File: config.mk
export PLATFORM = asap7
export DESIGN_NAME = instr_fetch
export DESIGN_NICKNAME = d
export VERILOG_FILES = /design/src/rtl/instr_fetch.sv
export SDC_FILE = /design/constraint.sdc
export NUM_CORES = 1
export LEC_CHECK = 0
export BUFFER_PORTS_ARGS = -buffer_cell BUFx4_ASAP7_75t_R
export CAP_MARGIN = 15
export CORE_MARGIN = 0.75
export CORE_UTILIZATION = 40
export CORNER = BC
export CTS_BUF_LIST = BUFx4_ASAP7_75t_R
export DETAILED_ROUTE_END_ITERATION = 7
export SLEW_MARGIN = 20
export SYNTH_ARGS = -nofsm -noshare
export SYNTH_HDL_FRONTEND = slang
export SYNTH_SLANG_ARGS = --single-unit
File: constraint.sdc
# times in ps, capacitances in fF
create_clock -name clk_i -period 300 [get_ports clk_i]
set_input_delay 30 -clock clk_i [delete_from_list [all_inputs] [get_ports clk_i]]
set_output_delay 30 -clock clk_i [all_outputs]
set_load 1 [all_outputs]
File: src/rtl/instr_fetch.sv
// ----------------------------------------------------------------------------
// instr_fetch
//
// Instruction fetch stage that sits directly behind the PIC24 program counter.
// For every instruction it issues two 16-bit program memory reads: the low word
// at the even PC, then the upper byte at PC+1. It assembles the 24-bit
// instruction {upper byte, low word}, buffers it in a small prefetch FIFO and
// presents it to the decoder with a valid/ready handshake. pcinc_o pulses once
// per completed fetch so the PC can advance.
//
// Parameters
//   DEPTH      prefetch FIFO entries (power of two, >= 2)
//   PC_SETTLE  idle cycles after a pcinc_o pulse or flush release before the
//              next fetch may start
//
// Ports
//   clk_i          in   1   clock, rising edge
//   rst_ni         in   1   asynchronous active-low reset
//   pc_addr_i      in   24  current PC (bit 0 and bit 23 always 0)
//   pcinc_o        out  1   one-cycle PC increment request
//   flush_i        in   1   branch / PC load in progress, discard prefetch
//   pmem_req_o     out  1   program memory read request, held until ack
//   pmem_addr_o    out  24  program memory word address
//   pmem_ack_i     in   1   read complete, pmem_rdata_i valid this cycle
//   pmem_rdata_i   in   16  read data
//   instr_valid_o  out  1   FIFO head valid
//   instr_ready_i  in   1   decoder accepts the head
//   instr_o        out  24  head instruction {upper byte, low word}
//   instr_addr_o   out  24  PC the head instruction was fetched from
//   fetch_cnt_o    out  16  fetched-instruction counter
//
// Build option
//   FETCH_PERF_EN  when defined, fetch_cnt_o counts FIFO pushes (saturating,
//                  cleared only by reset); otherwise it is tied to zero.
// ----------------------------------------------------------------------------
module instr_fetch #(
    parameter int unsigned DEPTH     = 2,
    parameter int unsigned PC_SETTLE = 2
) (
    input  logic        clk_i,
    input  logic        rst_ni,
    input  logic [23:0] pc_addr_i,
    output logic        pcinc_o,
    input  logic        flush_i,
    output logic        pmem_req_o,
    output logic [23:0] pmem_addr_o,
    input  logic        pmem_ack_i,
    input  logic [15:0] pmem_rdata_i,
    output logic        instr_valid_o,
    input  logic        instr_ready_i,
    output logic [23:0] instr_o,
    output logic [23:0] instr_addr_o,
    output logic [15:0] fetch_cnt_o
);

    localparam int unsigned PW = $clog2(DEPTH);
    localparam int unsigned CW = PW + 1;
    localparam int unsigned SW = (PC_SETTLE < 1) ? 1 : $clog2(PC_SETTLE + 1);

    typedef enum logic [1:0] {StIdle, StReqLo, StReqHi, StSettle} state_e;

    state_e          state_q, state_d;
    logic [23:0]     pc_q;
    logic [15:0]     lo_q;
    logic            abort_q;
    logic [SW-1:0]   settle_q;
    logic            pcinc_q;

    logic [23:0]     fifo_instr [DEPTH];
    logic [23:0]     fifo_addr  [DEPTH];
    logic [PW-1:0]   wr_ptr_q, rd_ptr_q;
    logic [CW-1:0]   count_q;

    logic            pc_capture, lo_capture, push, pop;
    logic            settle_load, settle_dec, aborted;

    // The upper byte of the PC+1 read is the phantom byte and is never used.
    logic [7:0]      unused_phantom;
    assign unused_phantom = pmem_rdata_i[15:8];

    // ------------------------------------------------------------------------
    // FSM state register
    // ------------------------------------------------------------------------
    // NOTE: sequential state is written with non-blocking assignments only, so
    // every flop samples values from before the edge regardless of block order.
    always_ff @(posedge clk_i or negedge rst_ni) begin
        if (!rst_ni) state_q <= StIdle;
        else         state_q <= state_d;
    end

    // ------------------------------------------------------------------------
    // Next state and outputs
    // ------------------------------------------------------------------------
    // A fetch is aborted by a flush seen at any point while its reads are
    // outstanding; the pending read still completes before moving on.
    assign aborted = abort_q | flush_i;

    // NOTE: every signal driven here gets a default first, so no path through
    // the case statement can leave one unassigned and infer a latch.
    always_comb begin
        state_d     = state_q;
        pmem_req_o  = 1'b0;
        pmem_addr_o = '0;
        pc_capture  = 1'b0;
        lo_capture  = 1'b0;
        push        = 1'b0;
        settle_load = 1'b0;
        settle_dec  = 1'b0;

        unique case (state_q)
            StIdle: begin
                if (flush_i) begin
                    state_d     = StSettle;
                    settle_load = 1'b1;
                end else if (settle_q == '0 && count_q < CW'(DEPTH)) begin
                    state_d    = StReqLo;
                    pc_capture = 1'b1;
                end
            end
            StReqLo: begin
                pmem_req_o  = 1'b1;
                pmem_addr_o = pc_q;
                if (pmem_ack_i) begin
                    if (aborted) begin
                        state_d     = StSettle;
                        settle_load = 1'b1;
                    end else begin
                        state_d    = StReqHi;
                        lo_capture = 1'b1;
                    end
                end
            end
            StReqHi: begin
                pmem_req_o  = 1'b1;
                pmem_addr_o = pc_q + 24'd1;
                if (pmem_ack_i) begin
                    state_d     = StSettle;
                    settle_load = 1'b1;
                    push        = !aborted;
                end
            end
            StSettle: begin
                // A flush keeps re-arming the wait so the full settle time is
                // counted from the cycle the flush is released.
                if (flush_i)              settle_load = 1'b1;
                else if (settle_q == '0)  state_d     = StIdle;
                else                      settle_dec  = 1'b1;
            end
            default: state_d = StIdle;
        endcase
    end

    // ------------------------------------------------------------------------
    // Fetch bookkeeping: captured PC, low word, abort flag, settle counter
    // ------------------------------------------------------------------------
    always_ff @(posedge clk_i or negedge rst_ni) begin
        if (!rst_ni) begin
            pc_q     <= '0;
            lo_q     <= '0;
            abort_q  <= 1'b0;
            settle_q <= '0;
            pcinc_q  <= 1'b0;
        end else begin
            if (pc_capture) pc_q <= pc_addr_i;
            if (lo_capture) lo_q <= pmem_rdata_i;

            if (pmem_req_o && pmem_ack_i && state_d == StSettle) abort_q <= 1'b0;
            else if (pmem_req_o && flush_i)                      abort_q <= 1'b1;

            if (settle_load)     settle_q <= SW'(PC_SETTLE);
            else if (settle_dec) settle_q <= settle_q - SW'(1);

            pcinc_q <= push;
        end
    end

    assign pcinc_o = pcinc_q;

    // ------------------------------------------------------------------------
    // Prefetch FIFO
    // ------------------------------------------------------------------------
    assign pop = (count_q != '0) && instr_ready_i && !flush_i;

    always_ff @(posedge clk_i or negedge rst_ni) begin
        if (!rst_ni) begin
            wr_ptr_q <= '0;
            rd_ptr_q <= '0;
            count_q  <= '0;
        end else if (flush_i) begin
            wr_ptr_q <= '0;
            rd_ptr_q <= '0;
            count_q  <= '0;
        end else begin
            // Pointers are PW bits wide, so they wrap modulo DEPTH by themselves.
            if (push) wr_ptr_q <= wr_ptr_q + PW'(1);
            if (pop)  rd_ptr_q <= rd_ptr_q + PW'(1);
            if (push && !pop)      count_q <= count_q + CW'(1);
            else if (pop && !push) count_q <= count_q - CW'(1);
        end
    end

    // NOTE: the storage array is deliberately left without reset; the count
    // and pointers define which entries are meaningful, and the head outputs
    // are gated to zero while the FIFO is empty.
    always_ff @(posedge clk_i) begin
        if (push) begin
            fifo_instr[wr_ptr_q] <= {pmem_rdata_i[7:0], lo_q};
            fifo_addr[wr_ptr_q]  <= pc_q;
        end
    end

    assign instr_valid_o = (count_q != '0);
    assign instr_o       = instr_valid_o ? fifo_instr[rd_ptr_q] : '0;
    assign instr_addr_o  = instr_valid_o ? fifo_addr[rd_ptr_q]  : '0;

    // ------------------------------------------------------------------------
    // Optional fetch counter
    // ------------------------------------------------------------------------
`ifdef FETCH_PERF_EN
    logic [15:0] fetch_cnt_q;

    always_ff @(posedge clk_i or negedge rst_ni) begin
        if (!rst_ni)                          fetch_cnt_q <= '0;
        else if (push && fetch_cnt_q != '1)   fetch_cnt_q <= fetch_cnt_q + 16'd1;
    end

    assign fetch_cnt_o = fetch_cnt_q;
`else
    assign fetch_cnt_o = 16'h0000;
`endif

endmodule

File: asap7_excerpts/config.mk
# Some lines of asap7/config.mk
# A value set with ?= is a default, which the design's own settings replace.
export DONT_USE_CELLS          = *x1p*_ASAP7* *xp*_ASAP7*
export DONT_USE_CELLS          += SDF* ICG*
export MIN_ROUTING_LAYER       ?= M2
export MIN_CLK_ROUTING_LAYER   ?= M4
export MAX_ROUTING_LAYER       ?= M7
File: asap7_excerpts/tech.lef
# Some lines of asap7/lef/asap7_tech_1x_201209.lef
LAYER M2
  TYPE ROUTING ;
  DIRECTION HORIZONTAL ;
  WIDTH 0.018 ;
  PITCH 0.045 0.036 ;
END M2
LAYER M3
  TYPE ROUTING ;
  DIRECTION VERTICAL ;
  PITCH 0.036 ;
  WIDTH 0.018 ;
END M3
LAYER M4
  TYPE ROUTING ;
  DIRECTION HORIZONTAL ;
  PITCH 0.048 ;
  WIDTH 0.024 ;
END M4
LAYER M5
  TYPE ROUTING ;
  DIRECTION VERTICAL ;
  PITCH 0.048 ;
  WIDTH 0.024 ;
END M5
LAYER M6
  TYPE ROUTING ;
  DIRECTION HORIZONTAL ;
  PITCH 0.064 ;
  WIDTH 0.032 ;
END M6
LAYER M7
  TYPE ROUTING ;
  DIRECTION VERTICAL ;
  PITCH 0.064 ;
  WIDTH 0.032 ;
  TYPE ROUTING ;
  DIRECTION VERTICAL ;
END M7
# Some lines of asap7/lef/asap7sc7p5t_28_R_1x_220121a.lef
SITE asap7sc7p5t
  CLASS CORE ;
  SIZE 0.054 BY 0.270 ;
END asap7sc7p5t
File: asap7_excerpts/setRC.tcl
# Some lines of asap7/setRC.tcl
# Resistance in kohm and capacitance in fF, per um of wire. Final timing uses extracted values instead.
set_layer_rc -layer M2 -resistance 4.62311E-02 -capacitance 1.84542E-01
set_layer_rc -layer M3 -resistance 3.63251E-02 -capacitance 1.53955E-01
set_layer_rc -layer M4 -resistance 2.03083E-02 -capacitance 1.89434E-01
set_layer_rc -layer M5 -resistance 1.93005E-02 -capacitance 1.71593E-01
set_layer_rc -layer M6 -resistance 1.18619E-02 -capacitance 1.76146E-01
set_layer_rc -layer M7 -resistance 1.25311E-02 -capacitance 1.47030E-01
set_wire_rc -signal -resistance 3.23151E-02 -capacitance 1.73323E-01
set_wire_rc -clock -resistance 5.13971E-02 -capacitance 1.44549E-01
File: asap7_excerpts/cells.lib
/* Parts of the Liberty data used for synthesis and timing (excerpt, values as in the source).
   Cells: for some kinds of gate, the type with the most instances after synthesis of the first run.
   Some cells of the worst setup path after layout of the first run are included. Some of that
   path's arcs have their delay table, with only the index points near the path's slews and loads.
   Units and nominal conditions, the same in each file, are given once. Other cells, attributes and
   tables are omitted. */
/* asap7/lib/NLDM/asap7sc7p5t_AO_RVT_FF_nldm_211120.lib.gz */
library (asap7sc7p5t_AO_RVT_FF_nldm_211120) {
  delay_model : table_lookup;
  capacitive_load_unit (1,ff);
  leakage_power_unit : "1pW";
  time_unit : "1ps";
  voltage_unit : "1V";
  input_threshold_pct_fall : 50;
  input_threshold_pct_rise : 50;
  nom_temperature : 0;
  nom_voltage : 0.77;
  output_threshold_pct_fall : 50;
  output_threshold_pct_rise : 50;
  slew_lower_threshold_pct_fall : 10;
  slew_lower_threshold_pct_rise : 10;
  slew_upper_threshold_pct_fall : 90;
  slew_upper_threshold_pct_rise : 90;
  operating_conditions (PVT_0P77V_0C) {
    process : 1;
    temperature : 0;
    voltage : 0.77;
  }
  cell (AO21x1_ASAP7_75t_R) {
    area : 0.08748;
    leakage_power () {
      value : 82.0151;
    }
    pin (Y) {
      direction : output;
      function : "(A1 * A2) + (B)";
    }
    pin (A1) {
      direction : input;
      capacitance : 0.620008;
      rise_capacitance : 0.620008;
      fall_capacitance : 0.611597;
    }
    pin (A2) {
      direction : input;
      capacitance : 0.634173;
      rise_capacitance : 0.634173;
      fall_capacitance : 0.634001;
    }
    pin (B) {
      direction : input;
      capacitance : 0.634463;
      rise_capacitance : 0.626818;
      fall_capacitance : 0.634463;
    }
  }
}
/* asap7/lib/NLDM/asap7sc7p5t_INVBUF_RVT_FF_nldm_220122.lib.gz */
library (asap7sc7p5t_INVBUF_RVT_FF_nldm_211120) {
  lu_table_template (delay_template_7x7_x1) {
    variable_1 : input_net_transition;
    variable_2 : total_output_net_capacitance;
  }
  cell (BUFx2_ASAP7_75t_R) {
    area : 0.0729;
    leakage_power () {
      value : 86.9786;
    }
    pin (Y) {
      direction : output;
      function : "A";
    }
    pin (A) {
      direction : input;
      capacitance : 0.577042;
      rise_capacitance : 0.577042;
      fall_capacitance : 0.576706;
    }
  }
  cell (BUFx6f_ASAP7_75t_R) {
    area : 0.1458;
    pin (Y) {
      direction : output;
      function : "A";
      timing () {
        related_pin : "A";
        timing_sense : positive_unate;
        timing_type : combinational;
        cell_rise (delay_template_7x7_x1) {
          index_1 ("5, 10");
          index_2 ("2.88, 5.76, 11.52");
          values ( \
            "11.1796, 12.8783, 15.8158", \
            "12.7552, 14.4453, 17.3573" \
          );
        }
      }
    }
    pin (A) {
      direction : input;
      capacitance : 1.33316;
      rise_capacitance : 1.33316;
      fall_capacitance : 1.32962;
    }
  }
}
/* asap7/lib/NLDM/asap7sc7p5t_SIMPLE_RVT_FF_nldm_211120.lib.gz */
library (asap7sc7p5t_SIMPLE_RVT_FF_nldm_250407) {
  lu_table_template (delay_template_7x7) {
    variable_1 : input_net_transition;
    variable_2 : total_output_net_capacitance;
  }
  cell (AND2x4_ASAP7_75t_R) {
    area : 0.1458;
    pin (Y) {
      direction : output;
      function : "(A * B)";
      timing () {
        related_pin : "B";
        timing_sense : positive_unate;
        timing_type : combinational;
        cell_rise (delay_template_7x7) {
          index_1 ("5, 10");
          index_2 ("2.88, 5.76, 11.52");
          values ( \
            "14.0492, 16.5452, 20.8609", \
            "15.5063, 17.9984, 22.314" \
          );
        }
      }
    }
    pin (A) {
      direction : input;
      capacitance : 1.12829;
      rise_capacitance : 1.12829;
      fall_capacitance : 1.10568;
    }
    pin (B) {
      direction : input;
      capacitance : 1.0873;
      rise_capacitance : 1.08537;
      fall_capacitance : 1.0873;
    }
  }
  cell (NAND2x1_ASAP7_75t_R) {
    area : 0.08748;
    cell_leakage_power : 73.0228;
    leakage_power () {
      value : 73.0228;
    }
    pin (Y) {
      direction : output;
      function : "(!A) + (!B)";
    }
    pin (A) {
      direction : input;
      capacitance : 1.07898;
      rise_capacitance : 1.07898;
      fall_capacitance : 1.04531;
    }
    pin (B) {
      direction : input;
      capacitance : 1.08055;
      rise_capacitance : 1.07894;
      fall_capacitance : 1.08055;
    }
  }
  cell (OR4x1_ASAP7_75t_R) {
    area : 0.10206;
    pin (Y) {
      direction : output;
      function : "(A) + (B) + (C) + (D)";
      timing () {
        related_pin : "C";
        timing_sense : positive_unate;
        timing_type : combinational;
        cell_fall (delay_template_7x7) {
          index_1 ("20, 40");
          index_2 ("1.44, 2.88, 5.76");
          values ( \
            "30.5369, 35.2469, 43.1719", \
            "33.6204, 38.3894, 46.3987" \
          );
        }
      }
    }
    pin (A) {
      direction : input;
      capacitance : 0.65693;
      rise_capacitance : 0.65693;
      fall_capacitance : 0.65538;
    }
    pin (B) {
      direction : input;
      capacitance : 0.613645;
      rise_capacitance : 0.602144;
      fall_capacitance : 0.613645;
    }
    pin (C) {
      direction : input;
      capacitance : 0.612334;
      rise_capacitance : 0.599666;
      fall_capacitance : 0.612334;
    }
    pin (D) {
      direction : input;
      capacitance : 0.630443;
      rise_capacitance : 0.61667;
      fall_capacitance : 0.630443;
    }
  }
  cell (OR4x2_ASAP7_75t_R) {
    area : 0.11664;
    pin (Y) {
      direction : output;
      function : "(A) + (B) + (C) + (D)";
      timing () {
        related_pin : "D";
        timing_sense : positive_unate;
        timing_type : combinational;
        cell_fall (delay_template_7x7) {
          index_1 ("10, 20");
          index_2 ("2.88, 5.76, 11.52");
          values ( \
            "35.6892, 40.9294, 49.5161", \
            "37.1541, 42.398, 50.9912" \
          );
        }
      }
    }
    pin (A) {
      direction : input;
      capacitance : 0.656953;
      rise_capacitance : 0.656953;
      fall_capacitance : 0.655805;
    }
    pin (B) {
      direction : input;
      capacitance : 0.61397;
      rise_capacitance : 0.602273;
      fall_capacitance : 0.61397;
    }
    pin (C) {
      direction : input;
      capacitance : 0.611683;
      rise_capacitance : 0.599487;
      fall_capacitance : 0.611683;
    }
    pin (D) {
      direction : input;
      capacitance : 0.629715;
      rise_capacitance : 0.616013;
      fall_capacitance : 0.629715;
    }
  }
  cell (XOR2x2_ASAP7_75t_R) {
    area : 0.16038;
    pin (Y) {
      direction : output;
      function : "(A * !B) + (!A * B)";
      timing () {
        related_pin : "A";
        timing_sense : non_unate;
        timing_type : combinational;
        cell_rise (delay_template_7x7) {
          index_1 ("10, 20");
          index_2 ("1.44, 2.88");
          values ( \
            "24.9618, 27.5928", \
            "27.5547, 30.1879" \
          );
        }
      }
    }
    pin (A) {
      direction : input;
      capacitance : 0.995826;
      rise_capacitance : 0.918719;
      fall_capacitance : 0.995826;
    }
    pin (B) {
      direction : input;
      capacitance : 1.08174;
      rise_capacitance : 1.08174;
      fall_capacitance : 1.0752;
    }
  }
}
/* asap7/lib/NLDM/asap7sc7p5t_SEQ_RVT_FF_nldm_220123.lib */
library (asap7sc7p5t_SEQ_RVT_FF_nldm_220123) {
  lu_table_template (delay_template_7x7) {
    variable_1 : input_net_transition;
    variable_2 : total_output_net_capacitance;
  }
  cell (DFFASRHQNx1_ASAP7_75t_R) {
    area : 0.37908;
    pin (QN) {
      direction : output;
      function : "IQN";
      timing () {
        related_pin : "CLK";
        timing_sense : non_unate;
        timing_type : rising_edge;
        cell_fall (delay_template_7x7) {
          index_1 ("10, 20, 40");
          index_2 ("1.44, 2.88");
          values ( \
            "41.9779, 48.2945", \
            "44.7739, 51.0991", \
            "48.9207, 55.2367" \
          );
        }
      }
    }
    pin (CLK) {
      direction : input;
      capacitance : 0.503152;
      rise_capacitance : 0.503152;
      fall_capacitance : 0.502958;
    }
    pin (D) {
      direction : input;
      capacitance : 0.623429;
      rise_capacitance : 0.623429;
      fall_capacitance : 0.620511;
    }
    pin (RESETN) {
      direction : input;
      capacitance : 0.802909;
      rise_capacitance : 0.802909;
      fall_capacitance : 0.800303;
    }
    pin (SETN) {
      direction : input;
      capacitance : 1.16446;
      rise_capacitance : 1.16211;
      fall_capacitance : 1.16446;
    }
    ff (IQN,IQNN) {
      clear : "!SETN";
      clocked_on : "CLK";
      next_state : "!D";
      preset : "!RESETN";
    }
  }
  cell (DFFHQNx1_ASAP7_75t_R) {
    area : 0.2916;
    leakage_power () {
      value : 150.698;
    }
    pin (QN) {
      direction : output;
      function : "IQN";
    }
    pin (CLK) {
      direction : input;
      capacitance : 0.52201;
      rise_capacitance : 0.517449;
      fall_capacitance : 0.52201;
    }
    pin (D) {
      direction : input;
      capacitance : 0.62135;
      rise_capacitance : 0.62135;
      fall_capacitance : 0.619256;
    }
    ff (IQN,IQNN) {
      clocked_on : "CLK";
      next_state : "!D";
    }
  }
}
# [Use of the excerpt's cells after synthesis of the first run]
[synth_cell_usage] lib_cell="NAND2x1" count=104 total_area_um2=9.098
[synth_cell_usage] lib_cell="DFFHQNx1" count=96 total_area_um2=27.994
[synth_cell_usage] lib_cell="BUFx2" count=72 total_area_um2=5.249
[synth_cell_usage] lib_cell="AO21x1" count=61 total_area_um2=5.336
[synth_cell_usage] lib_cell="DFFASRHQNx1" count=50 total_area_um2=18.954
[synth_cell_usage] lib_cell="OR4x1" count=8 total_area_um2=0.816
[synth_cell_usage] lib_cell="XOR2x2" count=6 total_area_um2=0.962
[synth_cell_usage] lib_cell="OR4x2" count=3 total_area_um2=0.350
[synth_cell_usage] lib_cell="AND2x4" count=2 total_area_um2=0.292
[synth_cell_usage] lib_cell="BUFx6f" count=2 total_area_um2=0.292
[synth_cell_usage] lib_cell="other types (28)" count=389 total_area_um2=36.042
[synth_cell_usage] lib_cell="total" count=793 total_area_um2=105.384

# [Cell delays on the worst setup path of the routed design of the first run]
# Extracted parasitics: loads include the wires, and delays are computed at the effective capacitance, not at the whole load.
[layout_path_start] kind="reg2out" launch_clock_arrival_ps=56.6
[layout_arcs] lib_cell="DFFASRHQNx1" arc="CLK to QN" edges="rise to fall" wire_delay_in_ps=0.0 input_slew_ps=21.4 fanout=2 output_load_fF=1.57 cell_delay_ps=45.6
[layout_arcs] lib_cell="OR4x2" arc="D to Y" edges="fall to fall" wire_delay_in_ps=0.1 input_slew_ps=19.9 fanout=7 output_load_fF=5.85 cell_delay_ps=41.7
[layout_arcs] lib_cell="OR4x2" arc="A to Y" edges="fall to fall" wire_delay_in_ps=1.8 input_slew_ps=25.3 fanout=6 output_load_fF=4.51 cell_delay_ps=38.9
[layout_arcs] lib_cell="OR4x1" arc="C to Y" edges="fall to fall" wire_delay_in_ps=0.6 input_slew_ps=21.6 fanout=2 output_load_fF=1.71 cell_delay_ps=31.6
[layout_arcs] lib_cell="XOR2x2" arc="A to Y" edges="fall to rise" wire_delay_in_ps=0.1 input_slew_ps=15.5 fanout=1 output_load_fF=1.15 cell_delay_ps=25.8
[layout_arcs] lib_cell="AND2x4" arc="B to Y" edges="rise to rise" wire_delay_in_ps=0.1 input_slew_ps=8.6 fanout=1 output_load_fF=1.40 cell_delay_ps=13.8
[layout_arcs] lib_cell="BUFx6f" arc="A to Y" edges="rise to rise" wire_delay_in_ps=0.1 input_slew_ps=6.9 fanout=1 output_load_fF=1.41 cell_delay_ps=10.9
[layout_path_end] arrival_time_ps=267.9 t_required_ps=270.0 path_slack_ps=2.1

==> reports/results.ini, run 1 <==
[final_layout]
layout.nets=1067
mostFrequentLayoutCell=BUFx4
num_antenna_cells=0
drive_above_1_share_pct=39.2
syn2layout_area_growth_pct=23.7
final_cell_mix=BUFx4 (129), NAND2x1 (103), DFFHQNx1 (96)

[floorplan]
die_area_um2=314
core_area_um2=258
fp.dieW_um=17.7
die_h_um=17.7
initial_core_util_pct=40.8
io-pin-count=136
row_count=59

[logic_synthesis]
netlist_area_um2=105
ys_warn_count=1
ys_types=38
ys_seq_area_share_pct=44.5
syn_inst=793
ys_seq_elements=146
yosysTopAreaCell=DFFHQNx1
post_synth.cell_area_avg_um2=0.133
yosys-top-cells-area=DFFHQNx1 (27%), DFFASRHQNx1 (18%), NAND2x1 (8.6%)
yosys.area.top_type_share_pct=26.6

[min_path]
hold_class=in -> reg
holdCritStartpoint=pc_addr_i[22]
whs_path_depth=3
whs_endpoint=pc_q[22]

[critical_path]
crit_required_ps=270
r2r_slack_ps=58
crit_top_cell=OR4x2
timing.rr.end=fifo_instr[1][11]
critPathLaunch=pc_q[0]
end_kind=primary output
path_delay_family=simple AND/OR/NAND/NOR gates
worstSetupPathType=reg -> out
startpoint_type=register
path_cells=OR4x2 > OR4x2 > OR4x1 > XOR2x2 > AND2x4 > BUFx6f
path_max_fanout=7
r2r_cells=6
crit_path_top_delay_cell=DFFASRHQNx1
r2r-start=state_q[1]
slowest_delay_ps=46
worstPathArrival_ps=268
crit_buf_inv=1

[sta]
slew-limit-headroom_pct=59.9
finalHoldViolCount=0
setup_ws_ps=2.11
finalClockSkew_ps=4.07
finalSetupViolCount=0
fin_crit_sh_pct=99.3
final_max_slew_viol_count=0
max_freq_mhz=3360
worst_pin_slew_ps=128
rsz0062_at_grt=true
fin_crit_ps=298

[detailed_routing]
totalWireLength_mm=2.20
route.detailed.drc=0
antenna_left=0
vias=7610
avgViaCountPerCell=6.60
wire_per_inst_um=1.90
drt_iter0_markers=96
first_pass_iters=2

[clock_tree]
clockBufferDepth=2
cts_htree_levels=4
path_clk_slew_ps=21
insertion_delay_ps=56
clock-sinks=146
cts_root_buf=BUFx4
cts_tree=done
cts-buffers-inserted=17

[global_route]
grt_pass1_vias=7098
grt_pass1_wl_mm=3.51
grt_overflow=0
grt.total_usage_pct=8.59
grt_start_max_net_pins=61

[pwr]
power_mw=2.93
power.density_nw_per_um2=22500
peakVddDrop_mv=6.27
p_leak_nw=81.2

[run]
maxCapViolations=0

[status]
status=finished clean

[place]
finalWeightedCongestion=0.518
io_buffers=119
hpwl_mm=1.48
dpl_worst_slack_ps=40.6

==> worst min-delay path: cells and delay by family <==
kind / cells / cell delay, ps
buf+inv: 2 / 28
compound gates: 1 / 15
==> routing by layer <==
metal  routed length (um)  global-route usage (%)  vias up  part of all wire (%)
M7                      0                       0        -                     0
M6                      0                       0        0                     0
M5                     68                    2.35        0                   3.1
M4                    138                    2.10      102                   6.3
M3                   1070                    17.1      362                    49
M2                    921                    20.4     4128                    42
M1                      -                       -     3018                     -
==> sequential cells by signal, summed over array words and instances (netlist names), 2 cells and up <==
name        cells
lo_q           16
count_q         2
pc_q           24
fifo_instr     48
state_q         2
settle_q        2
fifo_addr      48
==> layout make-up <==
class	instances	area, um2
inverters	60	2.68
flip-flops and latches	146	46.9
clock inverters	15	2.14
tie cells	66	2.89
clock buffers	17	1.74
multi-input cells	496	48.9
fillers	1378	128
repair buffers	235	21.7
well taps	118	3.44
==> worst max-delay path by stage <==
stage / end / slack (ps) / cells past startpoint
3_5_place_dp: pmem_addr_o[15] / 41 / 6
4_1_cts: pmem_addr_o[23] / -0.3 / 6
5_1_grt: pmem_addr_o[23] / -8 / 6
6_report: pmem_addr_o[23] / 2 / 6
3_3_place_gp: pmem_addr_o[15] / 44 / 6
2_1_floorplan: pmem_addr_o[15] / 64 / 6
==> cell usage after synthesis <==
cell type    number
AND2x2           15
AND2x4            2
AND3x1           50
AND4x1            5
AO21x1           61
AO32x1            1
AOI211x1          1
AOI21x1          44
AOI221x1          1
AOI22x1           1
BUFx2            72
BUFx3            13
BUFx4f            2
BUFx6f            2
DFFASRHQNx1      50
DFFHQNx1         96
INVx1            58
INVx3             2
NAND2x1         104
NAND3x1           1
NOR2x1           52
NOR2x2            1
OA211x2          48
OA21x2           47
OA22x2            1
OAI21x1           7
OAI22x1           1
OR2x2             8
OR3x1            18
OR3x2             1
OR3x4             1
OR4x1             8
OR4x2             3
OR5x1             5
TIEHIx1           1
TIELOx1           1
XNOR2x2           3
XOR2x2            6
==> report_power, final <==
group / switching (mW) / internal, mW
Sequential: 0.222 / 1.08
Clock: 0.324 / 0.175
Combinational: 0.497 / 0.635
Total: 1.04 / 1.88
==> kinds of logic after synthesis <==
logic type      synth area share, %
xor+xnor                       1.37
flops                          44.5
other cells                  0.0830
buf+inv                        9.10
simple gates                   23.4
compound gates                 21.5
==> metrics by stage <==
stage	utilization (%)	hold WS [ps]	instances	instance area [um2]	TNS [ps]
after floorplan	-	13.1	857	108	0
after global placement	46.4	36.3	1033	120	0
after detailed placement	46.4	36.7	1033	120	0
after CTS	50.2	0.109	1145	130	-0.338
after global routing	50.5	0.0956	1153	130	-25.0
final	50.5	3.55	1153	130	0
==> timing repair <==
item / in CTS / in global routing
hold endpoints to repair: 99 / 4
hold buffers: 71 / 4
gates resized for setup: 2 / 8
setup buffers: 9 / 4
pin swaps: 3 / 11
setup endpoints to repair: 20 / 11
(Power assumes the default switching activity.)
==> inputs of run 2 (changes only) <==
clock period = 310 ps   (was 300 ps; I/O delays follow)
==> run 2 against run 1 <==
Combinational power shrank 9%. Clock power decreased by 3%. Global-route usage rose by 0.16 points. Largest power group unchanged. Clock-buffer cell count unchanged. Cell area down 0.73%. Largest cell class unchanged.
==> reports/results.ini, run 2 (same netlist as run 1, synthesis figures left out) <==
[clock_tree]
cts_tree=done
cts-buffers-inserted=17
clock-sinks=146
insertion_delay_ps=57
cts_root_buf=BUFx4
cts_htree_levels=4
path_clk_slew_ps=22
clockBufferDepth=2

[sta]
finalClockSkew_ps=4.21
rsz0062_at_grt=true
final_max_slew_viol_count=0
worst_pin_slew_ps=187
finalSetupViolCount=0
fin_crit_sh_pct=97.9
fin_tns_setup_ps=0
finalHoldViolCount=0
max_freq_mhz=3300
fin_crit_ps=303
slew-limit-headroom_pct=41.7

[final_layout]
drive_above_1_share_pct=38.7
num_antenna_cells=0
fillers=1418
reg_top3=fifo_addr (48), fifo_instr (48), pc_q (24)
final_cell_mix=BUFx4 (134), NAND2x1 (103), DFFHQNx1 (96)
layout.nets=1058
mostFrequentLayoutCell=BUFx4
syn2layout_area_growth_pct=22.8

[pwr]
power_mw=2.80
p_leak_nw=80.4
power.density_nw_per_um2=21600
peakVddDrop_mv=5.50

[detailed_routing]
route.detailed.drc=0
wire_per_inst_um=1.96
vias=7612
totalWireLength_mm=2.24
drt_iter0_markers=183
m4_length_um=132
avgViaCountPerCell=6.65
m2_length_um=949
wl_m3_mm=1.10
first_pass_iters=3
antenna_left=0

[global_route]
grt.total_usage_pct=8.75
grt_pass1_vias=7060
grt_overflow=0
grt_pass1_wl_mm=3.57
grt_start_max_net_pins=67

[critical_path]
startpoint_type=register
worstSetupPathType=reg -> out
timing.rr.end=fifo_instr[0][18]
end_kind=primary output
path_max_fanout=7
worstPathArrival_ps=272
crit_required_ps=279
r2r_slack_ps=58
r2r_cells=7
r2r-start=state_q[1]

[run]
maxCapViolations=0

[floorplan]
core_area_um2=258
io-pin-count=136
die_h_um=17.7
initial_core_util_pct=40.8
die_area_um2=314
fp.dieW_um=17.7
row_count=59

[place]
finalWeightedCongestion=0.533
io_buffers=119
hpwl_mm=1.45

[status]
status=finished clean

[min_path]
whs_endpoint=lo_q[14]
whs_path_depth=3
holdCritStartpoint=pmem_rdata_i[14]
hold_class=in -> reg

[run 2: cell types whose count changed in the layout (fill, tap and decap cells not counted), moves of 2 or more]
| cell | before | now |
|---|---|---|
| BUFx6f | 7 | 5 |
| BUFx4f | 5 | 2 |
| BUFx4 | 129 | 134 |
| BUFx3 | 36 | 28 |
[run 2: area by class of cell]
type                    count  area [um2]  area share [%]
flip-flops and latches    146        46.9            36.3
tie cells                  66        2.89            2.23
well taps                 118        3.44            2.66
multi-input cells         496        48.8            37.7
inverters                  60        2.68            2.07
clock inverters            15        2.16            1.67
repair buffers            226        20.7            16.0
clock buffers              17        1.74            1.34
[run 2: critical path, stage by stage, from the launching register on]
cell and delay (ps):
DFFASRHQNx1 45, OR4x2 41, OR5x1 40, OR4x1 31, XOR2x2 26, AND2x4 13
BUFx4 17
[run 2: what timing repair did]
item | CTS | global route
setup buffers | 10 | 2
pin swaps | 0 | 7
hold buffers | 63 | 11
endpoints found under the setup margin | 8 | 2
resized for setup | 0 | 2
hold endpoints to repair | 99 | 11
[run 2: worst max-delay path by stage]
stage / slack [ps] / startpoint / cells after the start / end
final: 7 / pc_q[0] / 6 / pmem_addr_o[15]
after global routing: -1 / pc_q[2] / 6 / pmem_addr_o[15]
after CTS: 0.3 / pc_q[2] / 6 / pmem_addr_o[15]
after detailed placement: 51 / pc_q[0] / 6 / pmem_addr_o[15]
after global placement: 52 / pc_q[0] / 6 / pmem_addr_o[15]
after floorplan: 73 / pc_q[2] / 6 / pmem_addr_o[15]
[run 2: per-stage QoR]
step | utilization, % | cells | setup WS (ps) | hold slack [ps] | cell area, um2
finish | 50.1 | 1144 | 6.55 | 3.93 | 129
global route | 50.1 | 1144 | -1.28 | 0.242 | 129
floorplan | - | 857 | 73.4 | 14.1 | 108
CTS | 49.8 | 1131 | 0.264 | 0.00509 | 128
detailed placement | 46.1 | 1026 | 51.4 | 36.5 | 119
global placement | 46.1 | 1026 | 51.9 | 36.3 | 119
[run 2: per-layer routing]
metal / vias to the layer above / global-route usage (%) / share of wire [%]
M1: 3000 / - / -
M2: 4173 / 20.8 / 42
M3: 338 / 17.5 / 49
M4: 101 / 2.33 / 5.9
M5: 0 / 2.07 / 2.7
M6: 0 / 0 / 0
M7: - / 0 / 0
[run 2: where the power goes]
group          switching, mW  internal [mW]  leakage, nW  total, mW
Combinational          0.449          0.584         57.6       1.03
Clock                  0.315          0.169         2.52      0.485
Sequential             0.239           1.04         20.2       1.28
==> inputs of run 3 (changes only) <==
CELL_PAD_IN_SITES_DETAIL_PLACEMENT = 1   (was default)
CELL_PAD_IN_SITES_GLOBAL_PLACEMENT = 2   (was default)
CORE_UTILIZATION = 38   (was 40)
PLACE_DENSITY_LB_ADDON = 0.1   (was default)
==> run 3 against run 2 <==
Wire length is 7.8% higher. Critical path depth did not move. Combinational power rose by 5%. Non-clock buffer count up 1. Power grew 0.95%. Worst setup slack improved by 0.89 ps. Sequential share of layout area down 0.053 points. Final cell count up 0.44%. Cell area grew 0.15%. Critical endpoint is now pmem_addr_o[23]. Highest routed layer unchanged.
==> reports/results.ini, run 3 (same netlist as run 1, synthesis figures left out) <==
[detailed_routing]
vias=7678
wire_per_inst_um=2.10
maxUsedRoutingLayer=M5
m2_length_um=988
m4_length_um=128
antenna_left=0
route.detailed.drc=0
totalWireLength_mm=2.42
drt_iter0_markers=140
wl_m3_mm=1.21
first_pass_iters=3
avgViaCountPerCell=6.68

[final_layout]
num_antenna_cells=0
mostFrequentLayoutCell=BUFx4
syn2layout_area_growth_pct=23.0
layout.cells.non_filler=1149
reg_top3=fifo_addr (48), fifo_instr (48), pc_q (24)
fin_area_um2=130
drive_above_1_share_pct=38.9
final_cell_mix=BUFx4 (138), NAND2x1 (103), DFFHQNx1 (96)
layout.nets=1059

[critical_path]
worstSetupPathType=reg -> out
path_cells=OR4x2 > OR4x2 > OR4x1 > XOR2x2 > AND2x2 > BUFx4
r2r-start=state_q[0]
crit_required_ps=279
critPathLaunch=pc_q[2]
crit_top_cell=OR4x2
path_max_fanout=6
crit_path_top_delay_cell=DFFASRHQNx1
crit_buf_inv=1
path_delay_family=simple AND/OR/NAND/NOR gates
slowest_delay_ps=46
end_kind=primary output
startpoint_type=register
worstPathArrival_ps=272

[sta]
worst_pin_slew_ps=121
max_freq_mhz=3310
fin_crit_sh_pct=97.6
finalHoldViolCount=0
finalSetupViolCount=0
finalClockSkew_ps=4.95
rsz0062_at_grt=true
final_max_slew_viol_count=0
fin_crit_ps=303
slew-limit-headroom_pct=62.2
setup_ws_ps=7.44

[run]
maxCapViolations=0

[place]
hpwl_mm=1.66
placed_area_um2=120
dpl_worst_slack_ps=49.9
io_buffers=119
placed_cells=1034
finalWeightedCongestion=0.546

[global_route]
grt_pass1_wl_mm=3.79
grt_overflow=0
grt_pass1_vias=7721
grt_start_max_net_pins=61
grt.total_usage_pct=8.99

[status]
status=finished clean

[clock_tree]
cts_htree_levels=4
insertion_delay_ps=57
path_clk_slew_ps=21
clockBufferDepth=2
cts_root_buf=BUFx4
cts-buffers-inserted=17
cts_tree=done
clock-sinks=146

[pwr]
power.density_nw_per_um2=21800
p_leak_nw=80.3
power_mw=2.82
peakVddDrop_mv=6.83

[floorplan]
fp.dieW_um=18.2
io-pin-count=136
core_area_um2=274
row_count=61
die_area_um2=330
die_h_um=18.2
initial_core_util_pct=38.5

[min_path]
hold_class=in -> async

-- run 3: per-layer routing --
metal / vias to the layer above / track usage (%)
M6: 0 / 0
M4: 97 / 2.20
M1: 3002 / -
M3: 297 / 18.7
M2: 4282 / 20.4
M5: 0 / 2.54
M7: - / 0
-- run 3: power by group --
part	switching, mW	internal [mW]	total [mW]
Combinational	0.478	0.597	1.08
Clock	0.302	0.178	0.480
Sequential	0.229	1.04	1.27
-- run 3: final cells by class --
type,count,area (um2)
Clock buffer,19,1.94
Inverter,60,2.70
Clock inverter,13,1.91
Tie cell,66,2.89
Fill cell,1794,144
Tap cell,122,3.56
Timing Repair Buffer,227,20.8
Multi-Input combinational cell,496,48.8
Sequential cell,146,46.9
-- run 3: repair_timing --
action                                 4_1_cts  5_1_grt
resized for setup                            0        1
endpoints found under the hold margin       98       16
hold buffers                                55       16
setup endpoints to repair                    8        4
setup buffers                               11        1
pin swaps                                    1        2
-- run 3: worst reg2reg max path, stage delays in order, from the launching register on --
cell and delay (ps):
DFFASRHQNx1 50, INVx3 13, OR5x1 60, INVx3 31, NAND2x2 35, BUFx6f 36, AOI21x1 24
-- run 3: final timing paths --
kind                                         end  depth (start not counted)  slack (ps)
worst max-delay path             pmem_addr_o[23]                          6           7
worst min-delay path                     pc_q[8]                          3           3
worst max register to register  fifo_addr[0][14]                          6          50
worst min register to register  fifo_instr[0][0]                          1          37
max in group asynchronous               pc_q[13]                          4         258
min in group clk_i                      lo_q[14]                          3           4
-- run 3: per-stage QoR --
step / util (%) / setup TNS, ps / hold WS [ps]
final: 47.3 / 0 / 2.69
after global routing: 47.3 / -1.30 / 0.591
after CTS: 46.8 / 0 / 0.00160
after detailed placement: 43.6 / 0 / 36.7
after global placement: 43.6 / 0 / 36.3
after floorplan: - / 0 / 14.1
